--- config.mk ---
export PLATFORM = ihp-sg13g2
export DESIGN_NAME = alu_op_encoder_flat
export DESIGN_NICKNAME = d
export VERILOG_FILES = /design/src/rtl/alu_op_encoder_if.sv /design/src/rtl/alu_op_encoder.sv /design/src/flat_wrapper.sv
export SDC_FILE = /design/constraint.sdc
export NUM_CORES = 1
export LEC_CHECK = 0
export BUFFER_PORTS_ARGS = -buffer_cell sg13g2_buf_2
export CAP_MARGIN = 20
export CORE_AREA = 20 20 83 86
export CTS_BUF_LIST = sg13g2_buf_8
export CTS_CLUSTER_SIZE = 7
export DETAILED_ROUTE_END_ITERATION = 8
export DIE_AREA = 0 0 103 106
export GPL_TIMING_DRIVEN = 1
export HOLD_SLACK_MARGIN = 0.1
export PLACE_DENSITY_LB_ADDON = 0.2
export SLEW_MARGIN = 20
export SYNTH_ARGS = -nofsm -noshare
export SYNTH_HDL_FRONTEND = slang
export SYNTH_SLANG_ARGS = --single-unit
--- constraint.sdc ---
create_clock -name clk -period 2.4 [get_ports clk]
set_input_delay 0.24 -clock clk [delete_from_list [all_inputs] [get_ports clk]]
set_output_delay 0.24 -clock clk [all_outputs]
set_load 0.03 [all_outputs]
--- src/rtl/alu_op_encoder_if.sv ---
// Handshake bus for alu_op_encoder: control-word input side and encoded-entry output side.
interface alu_op_encoder_if;
    logic       in_valid;
    logic       in_ready;
    logic [7:0] in_ctrl;
    logic       out_valid;
    logic       out_ready;
    logic [3:0] out_aluop;
    logic       out_illegal;

    modport master (
        output in_valid, in_ctrl, out_ready,
        input  in_ready, out_valid, out_aluop, out_illegal
    );

    modport slave (
        input  in_valid, in_ctrl, out_ready,
        output in_ready, out_valid, out_aluop, out_illegal
    );
endinterface

--- src/rtl/alu_op_encoder.sv ---
// Re-encodes ALU-stage control words into 4-bit ALUOPs through a 2-entry output buffer.
// Optional statistics counters are enabled by defining ALU_ENC_STATS_EN.
module alu_op_encoder #(
    parameter logic [3:0] ILLEGAL_OP = 4'h0
`ifdef ALU_ENC_STATS_EN
    ,
    parameter int unsigned CNT_W = 8
`endif
) (
    input  logic              clk,
    input  logic              reset_n,
    alu_op_encoder_if.slave   bus,
    output logic              err_sticky,
    input  logic              err_clr
`ifdef ALU_ENC_STATS_EN
    ,
    output logic [CNT_W-1:0]  stat_words,
    output logic [CNT_W-1:0]  stat_illegal
`endif
);

    localparam int unsigned ENTRY_W = 5;

    typedef enum logic [1:0] {EMPTY, ONE, FULL} bufStateT;

    bufStateT             state, nextState;
    logic [ENTRY_W-1:0]   headEntry, tailEntry, nextHead, nextTail;
    logic [ENTRY_W-1:0]   encEntry;
    logic [3:0]           encOp;
    logic                 encIllegal;
    logic                 push, pop, nextErr;

    assign push            = bus.in_valid & bus.in_ready;
    assign pop             = bus.out_valid & bus.out_ready;
    assign bus.out_aluop   = headEntry[3:0];
    assign bus.out_illegal = headEntry[4];
    assign encEntry        = {encIllegal, encOp};

    // Inverse of the ALU-op diode matrix; 00 resolves to ALUOP 0 (E/F alias).
    always_comb begin
        encOp      = ILLEGAL_OP;
        encIllegal = 1'b0;
        case (bus.in_ctrl)
            8'h00:   encOp = 4'h0;
            8'h10:   encOp = 4'h1;
            8'h20:   encOp = 4'h2;
            8'h0C:   encOp = 4'h3;
            8'h4C:   encOp = 4'h4;
            8'h80:   encOp = 4'h5;
            8'h40:   encOp = 4'h6;
            8'h83:   encOp = 4'h7;
            8'h43:   encOp = 4'h8;
            8'h0F:   encOp = 4'h9;
            8'h38:   encOp = 4'hA;
            8'h3E:   encOp = 4'hB;
            8'h36:   encOp = 4'hC;
            8'h33:   encOp = 4'hD;
            default: encIllegal = 1'b1;
        endcase
    end

    // Buffer next-state and entry movement; slot order head then tail.
    always_comb begin
        nextState = state;
        nextHead  = headEntry;
        nextTail  = tailEntry;
        nextErr   = err_sticky;
        case (state)
            EMPTY: begin
                if (push) begin
                    nextHead  = encEntry;
                    nextState = ONE;
                end
            end
            ONE: begin
                if (push && pop) begin
                    nextHead = encEntry;
                end else if (push) begin
                    nextTail  = encEntry;
                    nextState = FULL;
                end else if (pop) begin
                    nextState = EMPTY;
                end
            end
            FULL: begin
                if (pop) begin
                    nextHead  = tailEntry;
                    nextState = ONE;
                end
            end
            default: nextState = EMPTY;
        endcase
        if (push && encIllegal) begin
            nextErr = 1'b1;
        end else if (err_clr) begin
            nextErr = 1'b0;
        end
    end

    always_ff @(posedge clk or negedge reset_n) begin
        if (!reset_n) begin
            state         <= EMPTY;
            headEntry     <= '0;
            tailEntry     <= '0;
            bus.in_ready  <= 1'b1;
            bus.out_valid <= 1'b0;
            err_sticky    <= 1'b0;
        end else begin
            state         <= nextState;
            headEntry     <= nextHead;
            tailEntry     <= nextTail;
            bus.in_ready  <= (nextState != FULL);
            bus.out_valid <= (nextState != EMPTY);
            err_sticky    <= nextErr;
        end
    end

`ifdef ALU_ENC_STATS_EN
    localparam logic [CNT_W-1:0] CNT_MAX = '1;

    // Saturating counters; a new illegal word beats a simultaneous clear.
    always_ff @(posedge clk or negedge reset_n) begin
        if (!reset_n) begin
            stat_words   <= '0;
            stat_illegal <= '0;
        end else begin
            if (push && (stat_words != CNT_MAX)) begin
                stat_words <= stat_words + CNT_W'(1);
            end
            if (push && encIllegal) begin
                if (err_clr) begin
                    stat_illegal <= CNT_W'(1);
                end else if (stat_illegal != CNT_MAX) begin
                    stat_illegal <= stat_illegal + CNT_W'(1);
                end
            end else if (err_clr) begin
                stat_illegal <= '0;
            end
        end
    end
`endif

endmodule

--- src/flat_wrapper.sv ---
// flat-port wrapper written by rule: the top's interface ports become plain ports
module alu_op_encoder_flat 
#(
    parameter logic [3:0] ILLEGAL_OP = 4'h0

)
  (clk, reset_n, err_sticky, err_clr, bus_in_valid, bus_in_ctrl, bus_out_ready, bus_in_ready, bus_out_valid, bus_out_aluop, bus_out_illegal);
  alu_op_encoder_if bus_i ();
  input  logic clk;
  input  logic reset_n;
  output logic err_sticky;
  input  logic err_clr;
  input wire logic [$bits(bus_i.in_valid)-1:0] bus_in_valid;
  input wire logic [$bits(bus_i.in_ctrl)-1:0] bus_in_ctrl;
  input wire logic [$bits(bus_i.out_ready)-1:0] bus_out_ready;
  output wire logic [$bits(bus_i.in_ready)-1:0] bus_in_ready;
  output wire logic [$bits(bus_i.out_valid)-1:0] bus_out_valid;
  output wire logic [$bits(bus_i.out_aluop)-1:0] bus_out_aluop;
  output wire logic [$bits(bus_i.out_illegal)-1:0] bus_out_illegal;
  assign bus_i.in_valid = bus_in_valid;
  assign bus_i.in_ctrl = bus_in_ctrl;
  assign bus_i.out_ready = bus_out_ready;
  assign bus_in_ready = bus_i.in_ready;
  assign bus_out_valid = bus_i.out_valid;
  assign bus_out_aluop = bus_i.out_aluop;
  assign bus_out_illegal = bus_i.out_illegal;
  alu_op_encoder #(.ILLEGAL_OP(ILLEGAL_OP)) u_core (.clk(clk), .reset_n(reset_n), .bus(bus_i), .err_sticky(err_sticky), .err_clr(err_clr));
endmodule
==> results.tsv, run 1 <==
metric	value	unit
final_area	2050	um^2
pre_cts_ws	1.22	ns
startpoint_type	flip-flop	
vias	916	
row_count	16	
drv_fanout	0	
metal3WireLength	1.51	mm
routed_wl	3.41	mm
yosys_warnings	1	
hold_viol_final	0	
start_util	46.3	%
period_needed	1.07	ns
insertion_delay	0.14	ns
cts_resized	0	
drive_above_1_share	25.9	%
avgSynthCellArea	15.1	um^2
multi_input_area	956	um^2
cts.reportedPaths.clkPinSlew	0.02	ns
nets	157	
grt_usage	4.77	%
p_per_area	505	nW/um^2
diodes	0	
synth_cell_type_count	31	
drc	0	
gp_congestion	0.481	
dpl-instance-area	1930	um^2
io_pins	21	
tns	0	ns
fin_crit_sh	44.6	%
n_tap_cell	0	
grt_first_pass_wirelength	5.57	mm
crit_required	2.39	ns
synth-seq-cells	15	
numCtsBuffers	5	
grt_max_degree	9	
crit_fanout	7	
slew-limit-headroom	89.9	%
whs	0.285	ns
synth_flop_cell	dfrbpq_1	
h-tree-depth	2	
synth.largest_area_cell	dfrbpq_1	
worst_slack	1.33	ns
wl_metal4	68	um
final_cell_count_no_fill	143	
grt_overflow_total	0	
cts_root_buffer	buf_8	
dp_hpwl	2.71	mm
critPathCaptureType	flip-flop	
clock_skew	0.00192	ns
cts_sinks	15	
drtIter0Drc	35	
metal2Wirelength	1.84	mm
top_layer	Metal5	
yosys.area.top_type_share	42.1	%
die_x	103	um
placed_cells	137	
outcome	finished clean	
synth.most_common_cell	nor2_1	
rsz0062_at_grt	false	
first_pass_iters	4	
peakVddDrop	0.00518	V
slew_violations	0	
arrival	1.06	ns
postLayoutCoreUtil	54.3	%
worst_slew_pin_slew	0.253	ns
fillers	222	
synthTopCellsByArea	dfrbpq_1, nor2_1, o21ai_1	
yosys-top-cells-count	nor2_1, dfrbpq_1, nand2_1	
setup_viol	0	
dieArea	10900	um^2
postSynthCellCount	116	
die_y	106	um
regArea	735	um^2
syn_nets	129	
numPortBuffers	20	
vias_per_cell	6.41	
cts_buffer_depth	2	
wl_per_cell	23.9	um
core	3770	um^2
antenna_found_initial	0	
power.total	1.04	mW
p_leak	117	nW
grt_pass1_vias	939	
area_growth	17.3	%
maxCapViolCount	0	
yosysSeqAreaShare	42.1	%
hold_path_class	flip-flop to flip-flop	
ant_nets	0	
tritoncts	built	
max_freq	934	MHz
synth_area	1750	um^2
postCtsSetupRepairBufs	0	
ctsHoldBuffers	0	
crit_type	flip-flop to flip-flop	
-- registers in the layout, indices dropped and copies added (netlist names) --
register              cells
u_core.err_sticky         1
u_core.bus.out_valid      1
u_core.tailEntry          5
u_core.state              2
u_core.headEntry          5
u_core.bus.in_ready       1
-- layout make-up --
| type | instances | share of cell area, % |
|---|---|---|
| multi-input cells | 93 | 46.6 |
| flip-flops and latches | 15 | 35.8 |
| repair buffers | 23 | 9.91 |
| clock buffers | 5 | 5.75 |
| inverters | 6 | 1.59 |
| clock inverters | 1 | 0.265 |
-- logic make-up after synthesis --
group	count (synthesis)	synth area share (%)
AO/OA/AOI/OAI	29	17.3
buffers and inverters	8	3.22
AND/OR/NAND/NOR	58	31.3
flip-flops	15	42.1
multiplexers	4	4.47
XOR/XNOR	2	1.66
-- cells in the final DEF (no fill, tap or decap) --
master / n
or2_2: 1
nor2b_1: 5
nor4_1: 1
buf_2: 20
nand3b_1: 2
and2_2: 1
and2_1: 3
nand2_1: 12
nand4_1: 3
mux2_1: 1
mux2_2: 3
a21oi_1: 8
nor2_2: 2
a221oi_1: 5
and4_1: 2
xnor2_1: 1
nand3_1: 1
dfrbpq_1: 15
nor4_2: 2
nor3_2: 1
buf_8: 5
nand2_2: 1
or2_1: 1
o21ai_1: 11
nor3_1: 3
a22oi_1: 3
nor2b_2: 1
buf_1: 3
inv_1: 7
xor2_1: 1
a21o_1: 2
nor2_1: 16
-- report_power, final --
part	internal, mW	total (mW)	switching (mW)
clock network	0.154	0.225	0.0704
registers	0.469	0.507	0.0378
logic	0.114	0.304	0.190
-- layer usage --
layer	vias to the layer above	GRT usage, %
Metal5	-	0
Metal4	2	0.0920
Metal3	26	7.24
Metal2	407	12.6
Metal1	481	-
-- final timing paths --
check | to | slack, ns | from | depth (start not counted)
worst max register to register | u_core.headEntry[0] | 1.33 | u_core.state[1] | 4
worst min register to register | u_core.tailEntry[3] | 0.29 | u_core.tailEntry[3] | 2
worst max-delay path | u_core.headEntry[0] | 1.33 | u_core.state[1] | 4
worst min-delay path | u_core.tailEntry[3] | 0.29 | u_core.tailEntry[3] | 2
max in group asynchronous | u_core.headEntry[3] | 1.73 | reset_n | 2
min in group asynchronous | u_core.headEntry[0] | 0.36 | reset_n | 1
-- critical path, stage by stage, from the launching register on --
cell	delay [ns]
dfrbpq_1	0.23
nor2b_1	0.15
a22oi_1	0.14
a21oi_1	0.25
a221oi_1	0.15
Power figures use the tool's default switching activity.
==> run 2, diff against run 1 <==
--- a/config.mk
+++ b/config.mk
@@ -5,6 +5,7 @@
 export SDC_FILE = /design/constraint.sdc
 export NUM_CORES = 1
 export LEC_CHECK = 0
+export ABC_AREA = 1
 export BUFFER_PORTS_ARGS = -buffer_cell sg13g2_buf_2
 export CAP_MARGIN = 20
 export CORE_AREA = 20 20 83 86
==> constraint.sdc (replaced) <==
create_clock -name clk -period 1.1 [get_ports clk]
set_input_delay 0.11 -clock clk [delete_from_list [all_inputs] [get_ports clk]]
set_output_delay 0.11 -clock clk [all_outputs]
set_load 0.03 [all_outputs]
==> run 2 against run 1 <==
Compared with the run above: first-iteration DRC count increased by 17%; routed wire length decreased by 14%; synthesized area decreased by 0.21%; sequential share of layout area decreased by 0.38 points; via count decreased by 2.3%; count of clock-buffer cells in the layout unchanged; global-route usage decreased by 0.53 points; die area unchanged; synthesized cell count increased by 18%; combinational power increased by 110%; cell count increased by 17%.
==> results.tsv, run 2 <==
metric	value	unit
wl_metal4	5	um
postCtsSetupRepairBufs	0	
syn_nets	150	
synth.most_common_cell	nand2_1	
p_per_area	1080	nW/um^2
min_from	err_clr	
vias_per_cell	5.36	
insertion_delay	0.13	ns
worst_slew_pin_slew	0.228	ns
grt_overflow_total	0	
top_regs	u_core.headEntry: 5 flops, u_core.tailEntry: 5 flops, u_core.state: 2 flops	
yosys-top-cells-count	nand2_1, nor2_1, inv_1	
slew-limit-headroom	90.9	%
numPortBuffers	20	
drv_fanout	0	
yosys_warnings	1	
max_freq	1050	MHz
grt_max_degree	9	
outcome	finished clean	
hold_path_class	primary input to flip-flop	
io_pins	21	
first_pass_iters	4	
whs_path_depth	3	
pre_cts_ws	0.150	ns
drive_above_1_share	29.3	%
startpoint_type	flip-flop	
start_util	46.2	%
ctsHoldBuffers	0	
synth_flop_cell	dfrbpq_1	
timing.rr.start	u_core.bus.out_valid	
synthTopCellsByArea	dfrbpq_1, nand2_1, nor2_1	
hold_viol_final	0	
drtIter0Drc	41	
final_common_cell	nand2_1	
cts.reportedPaths.clkPinSlew	0.02	ns
r2r_end	u_core.headEntry[1]	
cts_root_buffer	buf_8	
antenna_found_initial	0	
peakVddDrop	0.00709	V
p_leak	114	nW
worst_slack	0.144	ns
final_area	2070	um^2
tns	0	ns
cts_sinks	15	
grt_first_pass_wirelength	5.16	mm
synth_area	1740	um^2
numCtsBuffers	5	
setup_viol	0	
postSynthCellCount	137	
tritoncts	built	
dpl-instance-area	1950	um^2
metal2Wirelength	1.53	mm
rrSetupSlack	0.14	ns
worst_hold_path.endpoint	u_core.err_sticky	
synth_cell_type_count	19	
arrival	0.96	ns
yosysSeqAreaShare	42.1	%
core	3770	um^2
die_y	106	um
nets	181	
final_cell_mix	nand2_1, nor2_1, buf_2	
metal3WireLength	1.41	mm
wl_per_cell	17.6	um
period_needed	0.956	ns
die_x	103	um
crit_fanout	7	
n_tap_cell	0	
row_count	16	
avgSynthCellArea	12.7	um^2
area_growth	18.8	%
cts_resized	0	
crit_required	1.10	ns
synth.largest_area_cell	dfrbpq_1	
h-tree-depth	2	
ant_nets	0	
yosys.area.top_type_share	42.1	%
clock_skew	0.00197	ns
rsz0062_at_grt	false	
slew_violations	0	
fin_crit_sh	86.9	%
grt_pass1_vias	941	
critPathCaptureType	flip-flop	
gp_congestion	0.494	
crit_type	flip-flop to flip-flop	
maxCapViolCount	0	
vias	895	
drc	0	
grt_usage	4.24	%
r2r_cells	6	
dieArea	10900	um^2
synth-seq-cells	15	
dp_hpwl	2.46	mm
cts_buffer_depth	2	
diodes	0	
routed_wl	2.94	mm
[run 2: through the flow]
| step | cells | util (%) | power (mW) | hold WS [ns] |
|---|---|---|---|---|
| 5_1_grt | 167 | 54.9 | 2.35 | 0.186 |
| 3_3_place_gp | 161 | 51.6 | 1.75 | 0.292 |
| 2_1_floorplan | 137 | - | 1.55 | 0.207 |
| 3_5_place_dp | 161 | 51.6 | 1.76 | 0.289 |
| 6_report | 167 | 54.9 | 2.23 | 0.171 |
| 4_1_cts | 167 | 54.9 | 2.26 | 0.171 |
[run 2: cell families after synthesis]
kind of cell,synth area share [%]
flops,42.1
mux,2.08
buf+inv,8.74
compound gates,8.84
simple gates,38.2
[run 2: critical path: stages (launching register included)]
cell	delay, ns
dfrbpq_1	0.17
nand2_1	0.06
nand2_1	0.07
a22oi_1	0.21
buf_2	0.17
a21oi_1	0.05
a22oi_1	0.09
[run 2: how the worst max path moves through the flow]
stage,start,cells past startpoint,slack [ns],to
6_report,u_core.bus.out_valid,6,0.14,u_core.headEntry[1]
5_1_grt,u_core.bus.out_valid,6,0.05,u_core.headEntry[1]
4_1_cts,u_core.bus.out_valid,6,0.14,u_core.headEntry[1]
3_5_place_dp,bus_in_valid,9,0.15,u_core.headEntry[1]
3_3_place_gp,bus_in_ctrl[3],10,0.18,u_core.err_sticky
2_1_floorplan,u_core.bus.out_valid,6,0.19,u_core.tailEntry[3]
[run 2: power by group]
group | total [mW] | switching, mW | internal (mW)
Combinational | 0.627 | 0.397 | 0.230
Clock | 0.488 | 0.152 | 0.336
Sequential | 1.12 | 0.0703 | 1.05
[run 2: final cells by class]
class,instances,area (um^2)
Clock buffer,5,118
Fill cell,232,1700
Sequential cell,15,735
Clock inverter,1,5.44
Timing Repair Buffer,25,220
Inverter,23,138
Multi-Input combinational cell,98,856
[run 2: per-layer routing]
metal | share of wire [%] | up-vias | GRT usage [%]
Metal5 | 0 | - | 0
Metal2 | 52 | 396 | 10.3
Metal1 | - | 495 | -
Metal3 | 48 | 4 | 7.11
Metal4 | 0.17 | 0 | 0
